==> src/rtl/scc_wave_reader.sv <==
// scc_wave_reader: time-multiplexed wave-table sequencer for the SCC channels.
// One channel is serviced per enable tick in round-robin order: its frequency
// down-counter and phase pointer are stepped, the wave SRAM is read at
// {ch, phase}, and the signed sample is presented with its channel index.
// Optional build macro: SCC_FREQ_PHASE_RESET_EN -- a valid frequency write also
// restarts the channel (phase cleared, counter loaded with the new frequency).
module scc_wave_reader #(
  parameter int CH_NUM = 5,
  parameter int FREQ_W = 12
) (
  input  logic              nreset,
  input  logic              clk,
  input  logic              enable,
  input  logic              reg_freq_wr,
  input  logic [2:0]        reg_ch,
  input  logic [FREQ_W-1:0] reg_freq,
  input  logic [4:0]        reg_key_on,
  output logic [7:0]        sram_a,
  output logic              sram_rd,
  input  logic [7:0]        sram_q,
  output logic [7:0]        sample,
  output logic [2:0]        sample_ch,
  output logic              sample_valid
);

  localparam logic [1:0] ST_IDLE  = 2'd0;
  localparam logic [1:0] ST_COUNT = 2'd1;
  localparam logic [1:0] ST_READ  = 2'd2;
  localparam logic [1:0] ST_WAIT  = 2'd3;

  localparam logic [2:0] LAST_CH = 3'(CH_NUM - 1);

  logic [1:0]        r_state;
  logic [2:0]        r_slot;
  logic [2:0]        r_ch;
  logic              r_pending;

  logic [FREQ_W-1:0] r_freq  [CH_NUM];
  logic [FREQ_W-1:0] r_cnt   [CH_NUM];
  logic [4:0]        r_phase [CH_NUM];

  logic [7:0]        r_sram_a;
  logic              r_sram_rd;
  logic [7:0]        r_sample;
  logic [2:0]        r_sample_ch;
  logic              r_sample_valid;

  logic [FREQ_W-1:0] w_cnt_cur;
  logic [FREQ_W-1:0] w_freq_cur;
  logic [4:0]        w_phase_cur;
  logic              w_cnt_zero;
  logic [4:0]        w_phase_next;
  logic              w_key_on;
  logic              w_wr_ok;

  // Select the serviced channel's state and decide whether its phase steps.
  always_comb begin
    w_cnt_cur   = r_cnt[r_ch];
    w_freq_cur  = r_freq[r_ch];
    w_phase_cur = r_phase[r_ch];
    w_key_on    = reg_key_on[r_ch];
    w_wr_ok     = reg_freq_wr & (reg_ch <= LAST_CH);
    w_cnt_zero  = (w_cnt_cur == {FREQ_W{1'b0}});
    if (w_cnt_zero) begin
      w_phase_next = w_phase_cur + 5'd1;
    end else begin
      w_phase_next = w_phase_cur;
    end
  end

  // Per-channel frequency, counter and phase; a register write is applied
  // after the COUNT update so that, when both hit the same channel on the
  // same edge, COUNT has already consumed the old frequency.
  always_ff @(posedge clk or negedge nreset) begin
    if (!nreset) begin
      for (int i = 0; i < CH_NUM; i++) begin
        r_freq[i]  <= {FREQ_W{1'b0}};
        r_cnt[i]   <= {FREQ_W{1'b0}};
        r_phase[i] <= 5'd0;
      end
    end else begin
      if (r_state == ST_COUNT) begin
        if (w_cnt_zero) begin
          r_cnt[r_ch] <= w_freq_cur;
        end else begin
          r_cnt[r_ch] <= w_cnt_cur - {{(FREQ_W-1){1'b0}}, 1'b1};
        end
        r_phase[r_ch] <= w_phase_next;
      end
      if (w_wr_ok) begin
        r_freq[reg_ch] <= reg_freq;
`ifdef SCC_FREQ_PHASE_RESET_EN
        r_phase[reg_ch] <= 5'd0;
        r_cnt[reg_ch]   <= reg_freq;
`endif
      end
    end
  end

  // Service sequencer: IDLE -> COUNT -> READ -> WAIT, with a one-deep
  // pending flag that remembers an enable arriving mid-service.
  always_ff @(posedge clk or negedge nreset) begin
    if (!nreset) begin
      r_state        <= ST_IDLE;
      r_slot         <= 3'd0;
      r_ch           <= 3'd0;
      r_pending      <= 1'b0;
      r_sram_a       <= 8'd0;
      r_sram_rd      <= 1'b0;
      r_sample       <= 8'd0;
      r_sample_ch    <= 3'd0;
      r_sample_valid <= 1'b0;
    end else begin
      r_sample_valid <= 1'b0;
      if ((r_state != ST_IDLE) && enable) begin
        r_pending <= 1'b1;
      end
      case (r_state)
        ST_IDLE: begin
          if (enable | r_pending) begin
            r_state   <= ST_COUNT;
            r_ch      <= r_slot;
            r_pending <= 1'b0;
          end
        end
        ST_COUNT: begin
          r_sram_a  <= {r_ch, w_phase_next};
          r_sram_rd <= w_key_on;
          r_state   <= ST_READ;
        end
        ST_READ: begin
          r_sram_rd <= 1'b0;
          r_state   <= ST_WAIT;
        end
        ST_WAIT: begin
          r_sample       <= w_key_on ? sram_q : 8'd0;
          r_sample_ch    <= r_ch;
          r_sample_valid <= 1'b1;
          r_slot         <= (r_slot == LAST_CH) ? 3'd0 : r_slot + 3'd1;
          r_state        <= ST_IDLE;
        end
        default: begin
          r_state <= ST_IDLE;
        end
      endcase
    end
  end

  assign sram_a       = r_sram_a;
  assign sram_rd      = r_sram_rd;
  assign sample       = r_sample;
  assign sample_ch    = r_sample_ch;
  assign sample_valid = r_sample_valid;

endmodule
==> config.mk <==
export PLATFORM = asap7
export DESIGN_NAME = scc_wave_reader
export DESIGN_NICKNAME = d
export VERILOG_FILES = /design/src/rtl/scc_wave_reader.sv
export SDC_FILE = /design/constraint.sdc
export NUM_CORES = 1
export LEC_CHECK = 0
export BUFFER_PORTS_ARGS = -buffer_cell BUFx2_ASAP7_75t_R
export CAP_MARGIN = 10
export CORE_UTILIZATION = 50
export CORNER = BC
export CTS_CLUSTER_SIZE = 16
export DETAILED_ROUTE_END_ITERATION = 16
export HOLD_SLACK_MARGIN = 8.0
export PLACE_DENSITY = 0.81
export RECOVER_POWER = 25
export SYNTH_ARGS = -nofsm -noshare
export SYNTH_HDL_FRONTEND = slang
export SYNTH_SLANG_ARGS = --single-unit
==> constraint.sdc <==
# times in ps, capacitances in fF
create_clock -name clk -period 240 [get_ports clk]
set_input_delay 12 -clock clk [delete_from_list [all_inputs] [get_ports clk]]
set_output_delay 12 -clock clk [all_outputs]
set_load 1 [all_outputs]
==> asap7_excerpts/config.mk <==
# From asap7/config.mk (excerpt)
# A value set with ?= is a default, which the design's own settings replace.
export DONT_USE_CELLS          = *x1p*_ASAP7* *xp*_ASAP7*
export DONT_USE_CELLS          += SDF* ICG*
export IO_PLACER_H             ?= M4
export IO_PLACER_V             ?= M5
export PLACE_DENSITY ?= 0.60
export MIN_ROUTING_LAYER       ?= M2
export MIN_CLK_ROUTING_LAYER   ?= M4
export MAX_ROUTING_LAYER       ?= M7
==> asap7_excerpts/tech.lef <==
# From asap7/lef/asap7_tech_1x_201209.lef (excerpt)
LAYER M2
  TYPE ROUTING ;
  DIRECTION HORIZONTAL ;
  WIDTH 0.018 ;
  PITCH 0.045 0.036 ;
END M2
LAYER M3
  TYPE ROUTING ;
  DIRECTION VERTICAL ;
  PITCH 0.036 ;
  WIDTH 0.018 ;
END M3
LAYER M4
  TYPE ROUTING ;
  DIRECTION HORIZONTAL ;
  PITCH 0.048 ;
  WIDTH 0.024 ;
END M4
LAYER M5
  TYPE ROUTING ;
  DIRECTION VERTICAL ;
  PITCH 0.048 ;
  WIDTH 0.024 ;
END M5
LAYER M6
  TYPE ROUTING ;
  DIRECTION HORIZONTAL ;
  PITCH 0.064 ;
  WIDTH 0.032 ;
END M6
LAYER M7
  TYPE ROUTING ;
  DIRECTION VERTICAL ;
  PITCH 0.064 ;
  WIDTH 0.032 ;
  TYPE ROUTING ;
  DIRECTION VERTICAL ;
END M7
# From asap7/lef/asap7sc7p5t_28_R_1x_220121a.lef (excerpt)
SITE asap7sc7p5t
  CLASS CORE ;
  SIZE 0.054 BY 0.270 ;
END asap7sc7p5t
==> asap7_excerpts/setRC.tcl <==
# From asap7/setRC.tcl (excerpt)
# kohm/um and fF/um, for estimates until the routed wires are extracted.
set_layer_rc -layer M2 -resistance 4.62311E-02 -capacitance 1.84542E-01
set_layer_rc -layer M3 -resistance 3.63251E-02 -capacitance 1.53955E-01
set_layer_rc -layer M4 -resistance 2.03083E-02 -capacitance 1.89434E-01
set_layer_rc -layer M5 -resistance 1.93005E-02 -capacitance 1.71593E-01
set_layer_rc -layer M6 -resistance 1.18619E-02 -capacitance 1.76146E-01
set_layer_rc -layer M7 -resistance 1.25311E-02 -capacitance 1.47030E-01
set_wire_rc -signal -resistance 3.23151E-02 -capacitance 1.73323E-01
set_wire_rc -clock -resistance 5.13971E-02 -capacitance 1.44549E-01
==> asap7_excerpts/cells.lib <==
/* An excerpt, not the whole library; the values are those that the flow read. Cells: for some kinds
   of gate, the type with the most instances after synthesis of the first run. Some cells of the
   worst setup path after layout of the first run are included. Delay tables are given for some arcs
   of that path. Where several tables fit an arc's edges, the slowest sets its delay; tables that
   set no delay on this path are left out. Further tables are examples, with their first few index
   points only. All files have the units and conditions of the first. Everything else is left out.
   */
/* asap7/lib/NLDM/asap7sc7p5t_AO_RVT_FF_nldm_211120.lib.gz */
library (asap7sc7p5t_AO_RVT_FF_nldm_211120) {
  delay_model : table_lookup;
  capacitive_load_unit (1,ff);
  leakage_power_unit : "1pW";
  time_unit : "1ps";
  voltage_unit : "1V";
  input_threshold_pct_fall : 50;
  input_threshold_pct_rise : 50;
  nom_temperature : 0;
  nom_voltage : 0.77;
  output_threshold_pct_fall : 50;
  output_threshold_pct_rise : 50;
  slew_lower_threshold_pct_fall : 10;
  slew_lower_threshold_pct_rise : 10;
  slew_upper_threshold_pct_fall : 90;
  slew_upper_threshold_pct_rise : 90;
  operating_conditions (PVT_0P77V_0C) {
    process : 1;
    temperature : 0;
    voltage : 0.77;
  }
  lu_table_template (delay_template_7x7_x1) {
    variable_1 : input_net_transition;
    variable_2 : total_output_net_capacitance;
  }
  power_lut_template (power_template_7x7_x1) {
    variable_1 : input_transition_time;
    variable_2 : total_output_net_capacitance;
  }
  cell (AO21x1_ASAP7_75t_R) {
    area : 0.08748;
    leakage_power () {
      value : 82.0151;
    }
    pin (Y) {
      direction : output;
      function : "(A1 * A2) + (B)";
      timing () {
        related_pin : "B";
        timing_sense : positive_unate;
        timing_type : combinational;
        when : "(!A1 * A2)";
        cell_rise (delay_template_7x7_x1) {
          index_1 ("5, 10, 20, 40, 80, 160, 320");
          index_2 ("0.72, 1.44, 2.88, 5.76, 11.52, 23.04, 46.08");
          values ( \
            "10.343, 12.4777, 16.3956, 24.0208, 39.1377, 69.298, 129.574", \
            "11.8318, 13.9384, 17.8686, 25.4949, 40.6422, 70.8095, 131.094", \
            "13.9533, 16.1035, 20.0729, 27.7224, 42.8609, 73.0289, 133.312", \
            "16.7949, 18.9545, 22.9151, 30.5959, 45.7958, 75.9679, 136.258", \
            "20.3276, 22.5761, 26.5879, 34.2678, 49.4493, 79.7124, 140.036", \
            "24.4726, 26.9243, 31.0385, 38.7229, 53.9251, 84.197, 144.622", \
            "28.6874, 31.5124, 35.9731, 43.7917, 58.9716, 89.3005, 149.705" \
          );
        }
      }
      internal_power () {
        related_pin : "B";
        when : "(!A1 * !A2)";
        rise_power (power_template_7x7_x1) {
          index_1 ("5, 10, 20");
          index_2 ("0.72, 1.44, 2.88");
          values ( \
            "0.124563, 0.130423, 0.135505", \
            "0.118582, 0.123404, 0.128664", \
            "0.11508, 0.119451, 0.125006" \
          );
        }
      }
    }
    pin (A1) {
      direction : input;
      capacitance : 0.620008;
    }
    pin (A2) {
      direction : input;
      capacitance : 0.634173;
    }
    pin (B) {
      direction : input;
      capacitance : 0.634463;
    }
  }
}
/* asap7/lib/NLDM/asap7sc7p5t_INVBUF_RVT_FF_nldm_220122.lib.gz */
library (asap7sc7p5t_INVBUF_RVT_FF_nldm_211120) {
  lu_table_template (delay_template_7x7_x1) {
    variable_1 : input_net_transition;
    variable_2 : total_output_net_capacitance;
  }
  cell (BUFx5_ASAP7_75t_R) {
    area : 0.11664;
    pin (Y) {
      direction : output;
      function : "A";
      timing () {
        related_pin : "A";
        timing_sense : positive_unate;
        timing_type : combinational;
        cell_rise (delay_template_7x7_x1) {
          index_1 ("5, 10, 20, 40, 80, 160, 320");
          index_2 ("2.88, 5.76, 11.52, 23.04, 46.08, 92.16, 184.32");
          values ( \
            "15.3618, 17.526, 21.1881, 27.7576, 40.3157, 65.1517, 114.68", \
            "16.8515, 19.0056, 22.6692, 29.2448, 41.8158, 66.6648, 116.196", \
            "19.9408, 22.0894, 25.7483, 32.2932, 44.8086, 69.639, 119.171", \
            "24.7163, 26.9107, 30.5722, 37.1919, 49.7592, 74.5919, 124.112", \
            "30.8946, 33.2354, 37.0514, 43.7014, 56.2041, 80.9965, 130.456", \
            "38.6636, 41.2446, 45.3116, 52.0791, 64.5951, 89.2781, 139.016", \
            "47.9828, 50.9762, 55.4495, 62.6331, 75.1085, 99.67, 149.072" \
          );
        }
      }
    }
    pin (A) {
      direction : input;
      capacitance : 0.6936;
    }
  }
}
/* asap7/lib/NLDM/asap7sc7p5t_SIMPLE_RVT_FF_nldm_211120.lib.gz */
library (asap7sc7p5t_SIMPLE_RVT_FF_nldm_250407) {
  lu_table_template (delay_template_7x7) {
    variable_1 : input_net_transition;
    variable_2 : total_output_net_capacitance;
  }
  cell (AND4x1_ASAP7_75t_R) {
    area : 0.10206;
    pin (Y) {
      direction : output;
      function : "(A * B * C * D)";
      timing () {
        related_pin : "A";
        timing_sense : positive_unate;
        timing_type : combinational;
        cell_rise (delay_template_7x7) {
          index_1 ("5, 10, 20, 40, 80, 160, 320");
          index_2 ("0.72, 1.44, 2.88, 5.76, 11.52, 23.04, 46.08");
          values ( \
            "19.0343, 21.9196, 26.763, 35.1599, 50.6907, 81.0058, 141.408", \
            "20.1919, 23.0759, 27.9072, 36.3079, 51.8426, 82.1656, 142.56", \
            "22.7831, 25.654, 30.4707, 38.8797, 54.4157, 84.7502, 145.151", \
            "26.5672, 29.4923, 34.4487, 42.9974, 58.6001, 88.9564, 149.341", \
            "32.1184, 34.9977, 39.8546, 48.3928, 64.3509, 94.8272, 155.25", \
            "40.0788, 43.1041, 48.04, 56.4887, 72.2056, 102.867, 163.706", \
            "51.695, 55.0358, 60.1976, 68.893, 84.6204, 115.229, 175.99" \
          );
        }
      }
    }
    pin (A) {
      direction : input;
      capacitance : 0.65759;
    }
    pin (B) {
      direction : input;
      capacitance : 0.613859;
    }
    pin (C) {
      direction : input;
      capacitance : 0.612111;
    }
    pin (D) {
      direction : input;
      capacitance : 0.630056;
    }
  }
  cell (NAND2x1_ASAP7_75t_R) {
    area : 0.08748;
    cell_leakage_power : 73.0228;
    leakage_power () {
      value : 73.0228;
    }
    pin (Y) {
      direction : output;
      function : "(!A) + (!B)";
    }
    pin (A) {
      direction : input;
      capacitance : 1.07898;
    }
    pin (B) {
      direction : input;
      capacitance : 1.08055;
    }
  }
  cell (NOR2x1_ASAP7_75t_R) {
    area : 0.08748;
    cell_leakage_power : 45.8729;
    leakage_power () {
      value : 45.8729;
    }
    pin (Y) {
      direction : output;
      function : "(!A * !B)";
    }
    pin (A) {
      direction : input;
      capacitance : 1.08944;
    }
    pin (B) {
      direction : input;
      capacitance : 1.10419;
    }
  }
}
/* asap7/lib/NLDM/asap7sc7p5t_SEQ_RVT_FF_nldm_220123.lib */
library (asap7sc7p5t_SEQ_RVT_FF_nldm_220123) {
  power_lut_template (passive_power_template_7x1) {
    variable_1 : input_transition_time;
  }
  cell (DFFASRHQNx1_ASAP7_75t_R) {
    area : 0.37908;
    leakage_power () {
      value : 190.671;
    }
    pin (QN) {
      direction : output;
      function : "IQN";
    }
    pin (CLK) {
      direction : input;
      capacitance : 0.503152;
      internal_power () {
        when : "(!D * !RESETN * !SETN * !QN)";
        rise_power (passive_power_template_7x1) {
          index_1 ("5, 10");
          values ( \
            "0.3345, 0.32966" \
          );
        }
      }
    }
    pin (D) {
      direction : input;
      capacitance : 0.623429;
    }
    pin (RESETN) {
      direction : input;
      capacitance : 0.802909;
    }
    pin (SETN) {
      direction : input;
      capacitance : 1.16446;
    }
    ff (IQN,IQNN) {
      clear : "!SETN";
      clocked_on : "CLK";
      next_state : "!D";
      preset : "!RESETN";
    }
  }
}
# ---- Cells and area after synthesis of the first run, for the excerpt's cell types
# cell_type count area_um2
set synth_cell_usage {}
lappend synth_cell_usage {DFFASRHQNx1 175 66.339}
lappend synth_cell_usage {AO21x1 111 9.710}
lappend synth_cell_usage {NOR2x1 80 6.998}
lappend synth_cell_usage {NAND2x1 77 6.736}
lappend synth_cell_usage {AND4x1 11 1.123}
lappend synth_cell_usage {{other types (38)} 421 43.857}
lappend synth_cell_usage {total 875 134.763}

# ---- Slew, load and delay along the final worst setup path of the first run
# Extracted parasitics: loads include the wires, and delays are computed at the effective capacitance, not at the whole load.
dict set report layout_launch {
  path_kind {register to register}
  launch_clock_arrival_ps 63.3
}
# cell_type pins edge_in_out wire_delay_in_ps input_transition_ps fanout output_load_fF cell_delay_ps out_arrival_ps
set layout_path_arcs {}
lappend layout_path_arcs {DFFASRHQNx1 {CLK to QN} {rise to rise} 0.0 13.7 2 2.35 46.6 109.8}
lappend layout_path_arcs {BUFx5 {A to Y} {rise to rise} 0.2 24.5 21 19.17 29.7 139.8}
lappend layout_path_arcs {AND2x2 {B to Y} {rise to rise} 4.3 32.5 1 0.83 19.8 163.9}
lappend layout_path_arcs {AO21x1 {B to Y} {rise to rise} 0.1 7.2 1 0.65 10.8 174.7}
lappend layout_path_arcs {OA22x2 {B1 to Y} {rise to rise} 0.0 7.6 4 3.56 20.8 195.6}
lappend layout_path_arcs {AND4x1 {A to Y} {rise to rise} 0.3 15.5 3 3.20 30.2 226.0}
lappend layout_path_arcs {AND3x2 {B to Y} {rise to rise} 0.1 25.3 5 4.87 30.2 256.3}
lappend layout_path_arcs {AND5x2 {C to Y} {rise to rise} 1.0 22.0 1 0.96 29.9 287.2}
lappend layout_path_arcs {XOR2x2 {A to Y} {rise to rise} 0.1 10.8 6 4.65 30.3 317.6}
lappend layout_path_arcs {AO21x1 {A2 to Y} {rise to rise} 0.6 19.1 1 0.85 16.1 334.4}
dict set report layout_path_end {
  arrival_time_ps 334.4
  t_required_ps 289.0
  setup_slack_ps -45.4
}

==> flow_metrics.py, run 1 <==
metrics = {
    "clock_tree": {
        "ctsHtreeMaxLevel": 4,
        "clock_latency_ps": 69,
        "cts_tree": "done",
        "clockBufferDepth": 2,
        "cts.sinks": 175,
        "clk_pin_slew_worst_paths_ps": 14,
        "cts_buffers": 17,
        "cts_root_buf": "BUFx4",
    },
    "worst_setup_path": {
        "startpoint": "r_ch[1]$_DFFE_PN0P_",
        "crit_required_ps": 289,
        "timing.rr.end": "r_phase[7]$_DFFE_PN0P_",
        "crit_path_max_fanout": 21,
        "crit_path_end_kind": "flip-flop",
        "reg2reg_depth": 9,
        "startpoint_type": "flip-flop",
        "criticalPathCategory": "flip-flop to flip-flop",
        "cp-endpoint": "r_phase[7]$_DFFE_PN0P_",
        "crit_arrival_ps": 334,
        "worstReg2RegStart": "r_ch[1]$_DFFE_PN0P_",
        "reg2reg_slack_ps": -45,
    },
    "global_routing": {
        "gr-usage-m4_pct": 2.17,
        "grt_pass1_vias": 9068,
        "grt_first_pass_wirelength_um": 4750,
        "m3_usage_pct": 22.9,
        "busiest_layer": "M2",
        "grtUsageTotal_pct": 10.8,
        "grt_util_m2_pct": 26.1,
        "grt_max_degree": 91,
        "grt_remaining_overflow": 0,
    },
    "sta": {
        "setup_viol": 90,
        "slew_violations": 88,
        "fmax_mhz": 3500,
        "fin_crit_sh_pct": 119,
        "timing_hold_violations_final": 0,
        "hold_ws_ps": 7.93,
        "fin_crit_ps": 285,
        "clock_skew_ps": 8.97,
        "relSlewSlack_pct": -33.8,
        "worst_slack_ps": -45.4,
        "rsz0062_at_grt": "yes",
        "tightest_slew_ps": 428,
    },
    "layout": {
        "finalNetCount": 1311,
        "area_growth_pct": 26.3,
        "final_cells": 1412,
        "design_area_um2": 170,
        "drive_gt1_share_pct": 40.9,
        "n_antenna_cell": 0,
    },
    "die": {
        "start_util_pct": 50.8,
        "die_y_um": 18.4,
        "die_w_um": 18.4,
        "rows": 60,
        "ios": 53,
        "core-area_um2": 265,
        "die_area_um2": 339,
    },
    "power_and_ir_drop": {
        "powerDensity_nw_per_um2": 39200,
        "ir_drop_v": 0.0197,
        "power_leakage_nw": 89.6,
        "power_mw": 6.67,
    },
    "place": {
        "placed_cell_area_um2": 154,
        "numPortBuffers": 52,
        "gp_congestion": 0.578,
        "place_inst": 1254,
        "hpwl_um": 2040,
    },
    "yosys": {
        "synth.distinct_cells": 43,
        "yosysSeqAreaShare_pct": 49.2,
        "avgSynthCellArea_um2": 0.154,
        "yosysWarnings": 1,
        "syn_inst": 875,
        "ys_seq_elements": 175,
        "synthesis.area_um2": 135,
    },
    "outcome": {
        "violations": "slew limit, setup timing",
        "status": "finished with violations",
    },
    "routing": {
        "vias": 10100,
        "drt-initial-drc-count": 336,
        "drc_errors": 0,
        "detail-route-antenna-nets": 0,
        "vias_per_cell": 7.13,
        "dr.pass1.iters": 4,
        "routed_wl_um": 3020,
        "m2Wirelength_um": 1060,
        "m3_length_um": 1560,
        "dr_wl_m4_um": 371,
        "wire_per_inst_um": 2.14,
    },
    "flow_run": {
        "max-cap-violations": 0,
    },
    "min_path": {
        "hold_class": "input pin to async pin",
    },
}
## worst min path at each step
| stage | endpoint | slack [ps] | depth (start not counted) |
|---|---|---|---|
| after CTS | r_freq[26]$_DFFE_PN0P_ | 8 | 6 |
| after floorplan | r_ch[0]$_DFFE_PN0P_ | -5 | 0 |
| after global placement | r_freq[46]$_DFFE_PN0P_ | 32 | 2 |
| after global routing | r_freq[1]$_DFFE_PN0P_ | 8 | 6 |
| final | r_freq[35]$_DFFE_PN0P_ | 8 | 7 |
| after detailed placement | r_freq[59]$_DFFE_PN0P_ | 32 | 2 |
## routing by layer
layer | up-vias | part of all wire, %
M1 | 3624 | -
M2 | 5627 | 35
M3 | 774 | 52
M4 | 43 | 12
M5 | 0 | 0.96
M6 | 0 | 0
M7 | - | 0
## layout make-up
type / instances / area, um2
clock inverter: 15 / 3.47
inverter: 45 / 2.14
tap: 120 / 3.50
clock buffer: 17 / 3.37
sequential: 175 / 66.3
timing repair buffer: 273 / 22.6
tie: 175 / 7.65
multi-input combinational: 592 / 61.1
fill: 1174 / 94.8
## cells in the mapped netlist (all sizes together)
| library cell | n | area share, % |
|---|---|---|
| AO31 | 10 | 1.7 |
| BUF | 62 | 4.3 |
| AOI22 | 5 | 0.54 |
| OAI22 | 15 | 1.6 |
| NOR2 | 80 | 5.2 |
| OR4 | 3 | 0.23 |
| OA222 | 4 | 0.52 |
| OR3 | 28 | 1.8 |
| AO32 | 2 | 0.17 |
| AOI21 | 2 | 0.17 |
| DFFASRHQN | 175 | 49 |
| AO21 | 111 | 7.2 |
| INV | 45 | 1.6 |
| OAI21 | 25 | 2.2 |
| AND5 | 2 | 0.30 |
| NAND2 | 81 | 5.4 |
| AO211 | 1 | 0.17 |
| OA22 | 17 | 1.8 |
| OR2 | 27 | 1.8 |
| OA33 | 7 | 0.76 |
| OA211 | 16 | 1.4 |
| AO221 | 1 | 0.11 |
| AND4 | 12 | 0.92 |
| AND3 | 21 | 1.4 |
| AOI211 | 1 | 0.13 |
| XNOR2 | 4 | 0.48 |
| TIEHI | 1 | 0.032 |
| AND2 | 52 | 3.5 |
| OA21 | 55 | 4.2 |
| AO22 | 1 | 0.097 |
| XOR2 | 9 | 1.1 |
## stage by stage
stage / TNS (ps) / setup WS [ps] / util [%]
finish: -3380 / -45.4 / 64.2
global route: -3914 / -51.7 / 64.2
global placement: -3122 / -43.1 / 58.0
detailed placement: -3333 / -44.9 / 58.0
floorplan: -1804 / -30.0 / -
CTS: -3168 / -41.6 / 64.2
## cells by family (layout without fill, tap and decap cells)
| family | after synthesis | count (layout) | synth area share, % |
|---|---|---|---|
| xor gates and xnor gates | 13 | 13 | 1.55 |
| other | 1 | 175 | 0.0325 |
| AOI/OAI and AO/OA | 273 | 273 | 22.8 |
| and+or+nand+nor | 306 | 306 | 20.5 |
| DFF | 175 | 175 | 49.2 |
| buffers and inverters | 107 | 350 | 5.93 |
## flip-flops by register name, summed over array words and instances, names as in the netlist, 3 cells and up
register / count
r_ch: 3
r_cnt: 60
r_freq: 60
r_phase: 25
r_slot: 3
sample: 8
sample_ch: 3
sram_a: 8
## cells in the final DEF (no fill, tap or decap), types with 15 or more instances in the layout
cell         synthesis  layout
BUFx3                3      77
AND3x1              21      19
OAI21x1             25      25
TIEHIx1              1     175
INVx1               42      42
OR3x1               27      26
AND2x2              50      48
AO21x1             111     110
DFFASRHQNx1        175     175
OA22x2              17      17
NOR2x1              80      80
OAI22x1             15      15
BUFx2               45     173
NAND2x1             77      73
BUFx6f               8      21
OR2x2               27      27
OA21x2              55      55
BUFx10               0      16
OA211x2             16      16
## power by group
group	total [mW]	internal [mW]	switching (mW)
clock	0.977	0.458	0.519
sequential	1.84	1.55	0.289
combinational	3.85	1.91	1.94
total	6.67	3.92	2.75
## repair_timing
item	CTS	global route
hold endpoints to repair	249	4
setup buffers	6	1
hold buffers	116	3
cloned	0	0
setup endpoints to repair	90	91
pin swaps	9	4
## critical path: stages, from the launching register on
cell and delay, ps:
DFFASRHQNx1 47, BUFx5 30, AND2x2 20, AO21x1 11, OA22x2 21, AND4x1 30, AND3x2 30, AND5x2 30
XOR2x2 30, AO21x1 16
Note: power is estimated with default switching activity, not from simulation.
==> run 2: changes to the inputs <==
- CORE_ASPECT_RATIO: not set -> 0.6
- CORE_UTILIZATION: 50 -> 30
- PLACE_DENSITY: 0.81 -> 0.58
==> run 2 against run 1 <==
Against the previous run:
- the flow finishes with violations (setup timing)
- routed wire length grew 18%
- via count grew 2.0%
- die area grew 59%
- global-route usage shrank 2.8 points
- cell area grew 2.4%
- clock power grew 28%
- count of clock-buffer cells in the layout grew 3
- clock skew shrank 2.5 ps
- critical endpoint is now r_cnt[44]$_DFFE_PN0P_
==> flow_metrics.py, run 2 (synthesized netlist as in run 1, its figures left out) <==
metrics = {
    "outcome": {
        "status": "finished with violations",
        "violations": "setup timing",
    },
    "layout": {
        "utilization_pct": 39.4,
        "layout_common_cells": "DFFASRHQNx1 (175), TIEHIx1 (175), BUFx2 (164)",
        "n_antenna_cell": 0,
        "drive_gt1_share_pct": 41.8,
        "area_growth_pct": 29.4,
        "top_regs": "r_cnt (60), r_freq (60), r_phase (25)",
        "finalNetCount": 1329,
    },
    "sta": {
        "hold_ws_ps": 14.2,
        "tightest_slew_ps": 204,
        "setup_viol": 90,
        "worst_slack_ps": -49.3,
        "rsz0062_at_grt": "yes",
        "fin_setup_tns_ps": -3691,
        "fin_crit_ps": 289,
        "timing_hold_violations_final": 0,
        "fmax_mhz": 3460,
        "clock_skew_ps": 6.45,
        "slew_violations": 0,
        "fin_crit_sh_pct": 121,
        "relSlewSlack_pct": 36.4,
    },
    "die": {
        "rows": 60,
        "die_y_um": 18.4,
        "start_util_pct": 30.4,
        "die_w_um": 29.4,
        "ios": 53,
        "die_area_um2": 541,
        "core-area_um2": 443,
    },
    "clock_tree": {
        "cts_tree": "done",
        "clk_pin_slew_worst_paths_ps": 14,
        "cts_root_buf": "BUFx8",
        "ctsHtreeMaxLevel": 4,
        "clock_latency_ps": 63,
        "clockBufferDepth": 2,
        "cts.sinks": 175,
        "cts_buffers": 17,
    },
    "worst_setup_path": {
        "crit_arrival_ps": 333,
        "crit_path_max_fanout": 11,
        "timing.rr.end": "r_cnt[44]$_DFFE_PN0P_",
        "crit_required_ps": 284,
        "reg2reg_slack_ps": -49,
        "reg2reg_depth": 12,
        "criticalPathCategory": "flip-flop to flip-flop",
        "crit_path_end_kind": "flip-flop",
        "worstReg2RegStart": "r_ch[1]$_DFFE_PN0P_",
        "startpoint_type": "flip-flop",
    },
    "place": {
        "hpwl_um": 2490,
        "gp_congestion": 0.618,
        "numPortBuffers": 52,
    },
    "power_and_ir_drop": {
        "clockPowerShare_pct": 17.4,
        "power_leakage_nw": 94.6,
        "p_sw_mw": 2.89,
        "swShare_pct": 40.2,
        "powerDensity_nw_per_um2": 41200,
        "ir_drop_v": 0.0158,
        "p_int_mw": 4.29,
        "p_comb_share_pct": 56.8,
        "share_seq_of_total_power_pct": 25.8,
    },
    "global_routing": {
        "grt_first_pass_wirelength_um": 5290,
        "grtUsageTotal_pct": 7.95,
        "grt_pass1_vias": 8978,
        "grt_remaining_overflow": 0,
        "grt_max_degree": 57,
    },
    "routing": {
        "detail-route-antenna-nets": 0,
        "vias_per_cell": 7.03,
        "vias": 10300,
        "routed_wl_um": 3570,
        "wire_per_inst_um": 2.44,
        "drc_errors": 0,
        "drt-initial-drc-count": 235,
        "dr.pass1.iters": 6,
    },
    "min_path": {
        "hp-start": "reg_freq[3]",
        "hold_depth": 6,
        "hold_class": "input pin to flip-flop",
        "hold_path_end": "r_freq[39]$_DFFE_PN0P_",
    },
    "flow_run": {
        "max-cap-violations": 0,
    },
}
-- run 2: cell count changes in the layout (fill, tap and decap cells not counted), moves of 3 or more --
cell	previous run	this run
BUFx10	16	0
BUFx3	77	92
BUFx6f	21	28
BUFx16f	0	16
NAND2x2	8	11
CKINVDCx8	6	0
BUFx8	0	4
BUFx2	173	164
-- run 2: power groups by stage --
stage / registers [mW] / clock network, mW / logic [mW]
finish: 1.85 / 1.25 / 4.08
global route: 1.87 / 1.30 / 4.22
CTS: 1.85 / 1.26 / 4.00
detailed placement: 1.86 / 0 / 3.80
global placement: 1.87 / 0 / 3.78
floorplan: 1.81 / 0 / 3.03
-- run 2: cell type report --
type	instances	area, um2
tie	175	7.65
inverter	45	2.16
timing repair buffer	289	24.8
tap	151	4.40
multi-input combinational	594	61.4
sequential	175	66.3
clock inverter	12	1.81
fill	2136	268
clock buffer	20	5.83
-- run 2: how the worst max path moves through the flow --
stage	from	endpoint	slack, ps	depth (start not counted)
after floorplan	r_ch[1]$_DFFE_PN0P_	r_cnt[0]$_DFFE_PN0P_	-30	11
after global placement	r_ch[2]$_DFFE_PN0P_	r_cnt[11]$_DFFE_PN0P_	-39	11
after detailed placement	r_ch[0]$_DFFE_PN0P_	r_cnt[13]$_DFFE_PN0P_	-42	10
after CTS	r_ch[0]$_DFFE_PN0P_	r_cnt[32]$_DFFE_PN0P_	-45	11
after global routing	r_ch[0]$_DFFE_PN0P_	r_phase[9]$_DFFE_PN0P_	-53	10
final	r_ch[1]$_DFFE_PN0P_	r_cnt[44]$_DFFE_PN0P_	-49	12
-- run 2: routing by layer --
layer | wire, um | global-route usage [%]
M2 | 1610 | 22.2
M3 | 1490 | 13.3
M5 | 66 | 1.40
M6 | 2 | 0
M7 | 0 | 0
M4 | 397 | 2.51
-- run 2: worst max-delay path: stages, from the launching register on --
cell and delay, ps:
DFFASRHQNx1 42, BUFx6f 20, INVx6 12, BUFx6f 16
AO21x1 15, OA22x2 18, AND4x1 26, AND3x1 24
BUFx6f 18, BUFx12f 15, NAND2x2 7, XOR2x2 29
OA211x2 21
-- run 2: metrics by stage --
step	area [um2]	cells	power (mW)	setup slack [ps]
finish	174	1461	7.19	-49.3
global route	174	1461	7.39	-52.8
CTS	174	1457	7.11	-44.9
detailed placement	157	1307	5.66	-41.8
global placement	157	1307	5.65	-39.0
floorplan	143	1049	4.84	-30.0
-- run 2: what timing repair did --
action | 4_1_cts | 5_1_grt
resized for setup | 15 | 3
gates cloned | 3 | 0
pin swaps | 49 | 21
hold endpoints to repair | 209 | 2
hold buffers | 109 | 1
endpoints found under the setup margin | 90 | 90
setup buffers | 6 | 3
==> run 3: changes to the inputs <==
- CORE_ASPECT_RATIO: 0.6 -> 1.4
==> run 3 against run 2 <==
Against the previous run:
- the flow still finishes with violations (setup timing)
- largest power group unchanged
- count of clock-buffer cells in the layout grew 1
- sequential share of layout area increased by 0.57 points
- global-route usage decreased by 0.56 points
- sequential power about the same
- critical path type unchanged
==> flow_metrics.py, run 3 (synthesized netlist as in run 1, its figures left out) <==
metrics = {
    "outcome": {
        "status": "finished with violations",
        "violations": "setup timing",
    },
    "worst_setup_path": {
        "startpoint_type": "flip-flop",
        "reg2reg_depth": 12,
        "critPathBufInv": 4,
        "reg2reg_slack_ps": -53,
        "cpMostUsedCell": "BUFx6f",
        "crit_path_max_fanout": 14,
        "crit_arrival_ps": 337,
        "crit_required_ps": 283,
        "cp_top_family": "simple AND/OR/NAND/NOR gates",
        "slowest_delay_ps": 45,
        "slowest_stage": "DFFASRHQNx1",
        "path_cells": "BUFx6f -> BUFx6f -> AND2x2 -> AO21x1 -> OA22x2 -> AND4x1 -> AND5x2 -> NAND2x2 -> BUFx6f -> BUFx6f -> OAI21x1 -> OA21x2",
        "cp.depth": 12,
        "criticalPathCategory": "flip-flop to flip-flop",
        "crit_path_end_kind": "flip-flop",
    },
    "die": {
        "die_w_um": 19.9,
        "die_area_um2": 539,
        "start_util_pct": 30.4,
        "ios": 53,
        "die_y_um": 27.1,
        "core-area_um2": 444,
        "rows": 92,
    },
    "layout": {
        "design_area_um2": 172,
        "top_regs": "r_cnt (60), r_freq (60), r_phase (25)",
        "area_growth_pct": 27.5,
        "drive_gt1_share_pct": 40.3,
        "ff_latch_area_um2": 66.3,
        "n_antenna_cell": 0,
        "layout_common_cells": "DFFASRHQNx1 (175), TIEHIx1 (175), BUFx2 (168)",
        "final_cells": 1468,
        "fillers": 2107,
        "finalNetCount": 1303,
        "multi_input_area_um2": 61.0,
        "utilization_pct": 38.7,
    },
    "sta": {
        "clock_skew_ps": 7.23,
        "tightest_slew_ps": 131,
        "fmax_mhz": 3410,
        "fin_setup_tns_ps": -3950,
        "worst_slack_ps": -53.5,
        "hold_ws_ps": 14.8,
        "fin_crit_ps": 293,
        "rsz0062_at_grt": "yes",
        "timing_hold_violations_final": 0,
        "setup_viol": 90,
        "relSlewSlack_pct": 58.9,
        "fin_crit_sh_pct": 122,
        "slew_violations": 0,
    },
    "flow_run": {
        "max-cap-violations": 0,
    },
    "place": {
        "dp_slack_ps": -48.4,
        "placed_cell_area_um2": 156,
        "place_inst": 1323,
        "hpwl_um": 2280,
        "gp_congestion": 0.556,
        "numPortBuffers": 52,
    },
    "power_and_ir_drop": {
        "p_comb_share_pct": 54.9,
        "share_seq_of_total_power_pct": 26.8,
        "p_sw_mw": 2.74,
        "swShare_pct": 39.8,
        "clockPowerShare_pct": 18.3,
        "powerDensity_nw_per_um2": 40000,
        "power_leakage_nw": 90.6,
        "power_mw": 6.88,
        "p_int_mw": 4.14,
        "ir_drop_v": 0.0131,
    },
    "clock_tree": {
        "cts_buffers": 17,
        "ctsHtreeMaxLevel": 4,
        "clk_pin_slew_worst_paths_ps": 13,
        "clock_latency_ps": 62,
        "clockBufferDepth": 2,
        "cts.sinks": 175,
        "cts_root_buf": "BUFx8",
        "cts_tree": "done",
    },
    "routing": {
        "dr.pass1.iters": 4,
        "drt-initial-drc-count": 169,
        "vias": 9684,
        "wire_per_inst_um": 2.19,
        "dr_wl_m4_um": 200,
        "drc_errors": 0,
        "m2Wirelength_um": 1230,
        "m3_length_um": 1740,
        "routed_wl_um": 3210,
        "detail-route-antenna-nets": 0,
        "vias_per_cell": 6.60,
    },
    "global_routing": {
        "grt_remaining_overflow": 0,
        "grtUsageTotal_pct": 7.39,
        "grt_pass1_vias": 8644,
        "grt_max_degree": 41,
        "grt_first_pass_wirelength_um": 4930,
    },
    "min_path": {
        "hold_depth": 6,
        "hold_class": "input pin to flip-flop",
    },
}
[run 3: changes by cell type in the layout (fill, tap and decap cells not counted), sizes merged]
cell     delta
BUF        -24
NAND2       -1
CKINVDC     -1
[run 3: worst paths after layout]
check,start,end
worst max register to register,r_ch[1]$_DFFE_PN0P_,r_cnt[55]$_DFFE_PN0P_
worst min register to register,r_cnt[0]$_DFFE_PN0P_,r_cnt[0]$_DFFE_PN0P_
min in group asynchronous,nreset,r_freq[54]$_DFFE_PN0P_
max in group asynchronous,nreset,r_freq[38]$_DFFE_PN0P_
worst min-delay path,reg_freq[11],r_freq[23]$_DFFE_PN0P_
worst max-delay path,r_ch[1]$_DFFE_PN0P_,r_cnt[55]$_DFFE_PN0P_
[run 3: tightest hold or removal path, stage by stage]
cell and delay (ps):
BUFx2 10, BUFx2 12, BUFx2 12, BUFx2 12, BUFx2 15, AO21x1 16
[run 3: metal layers]
layer | global-route usage (%) | share of wire (%) | vias to the layer above
M5 | 1.53 | 1.3 | 0
M1 | - | - | 3609
M3 | 16.3 | 54 | 441
M7 | 0 | 0 | -
M6 | 0 | 0 | 0
M4 | 1.45 | 6.2 | 28
M2 | 16.5 | 38 | 5606
[run 3: layout make-up]
| type | count | share of cell area, % |
|---|---|---|
| tie | 175 | 4.46 |
| inverter | 45 | 1.26 |
| multi-input combinational | 593 | 35.5 |
| tap | 184 | 3.12 |
| clock buffer | 21 | 3.50 |
| sequential | 175 | 38.6 |
| timing repair buffer | 264 | 12.6 |
| clock inverter | 11 | 0.900 |
[run 3: what timing repair did]
action,in CTS,in global routing
endpoints found under the hold margin,145,0
cloned,0,1
hold buffers,109,0
pin swaps,5,2
gates resized for setup,10,1
setup buffers,2,1
endpoints found under the setup margin,90,99
[run 3: power groups by stage]
stage                     logic, mW  clock network (mW)  registers [mW]
after global routing           3.92                1.31            1.86
final                          3.78                1.26            1.84
after detailed placement       3.65                   0            1.86
after floorplan                3.03                   0            1.81
after global placement         3.63                   0            1.86
after CTS                      3.76                1.27            1.84
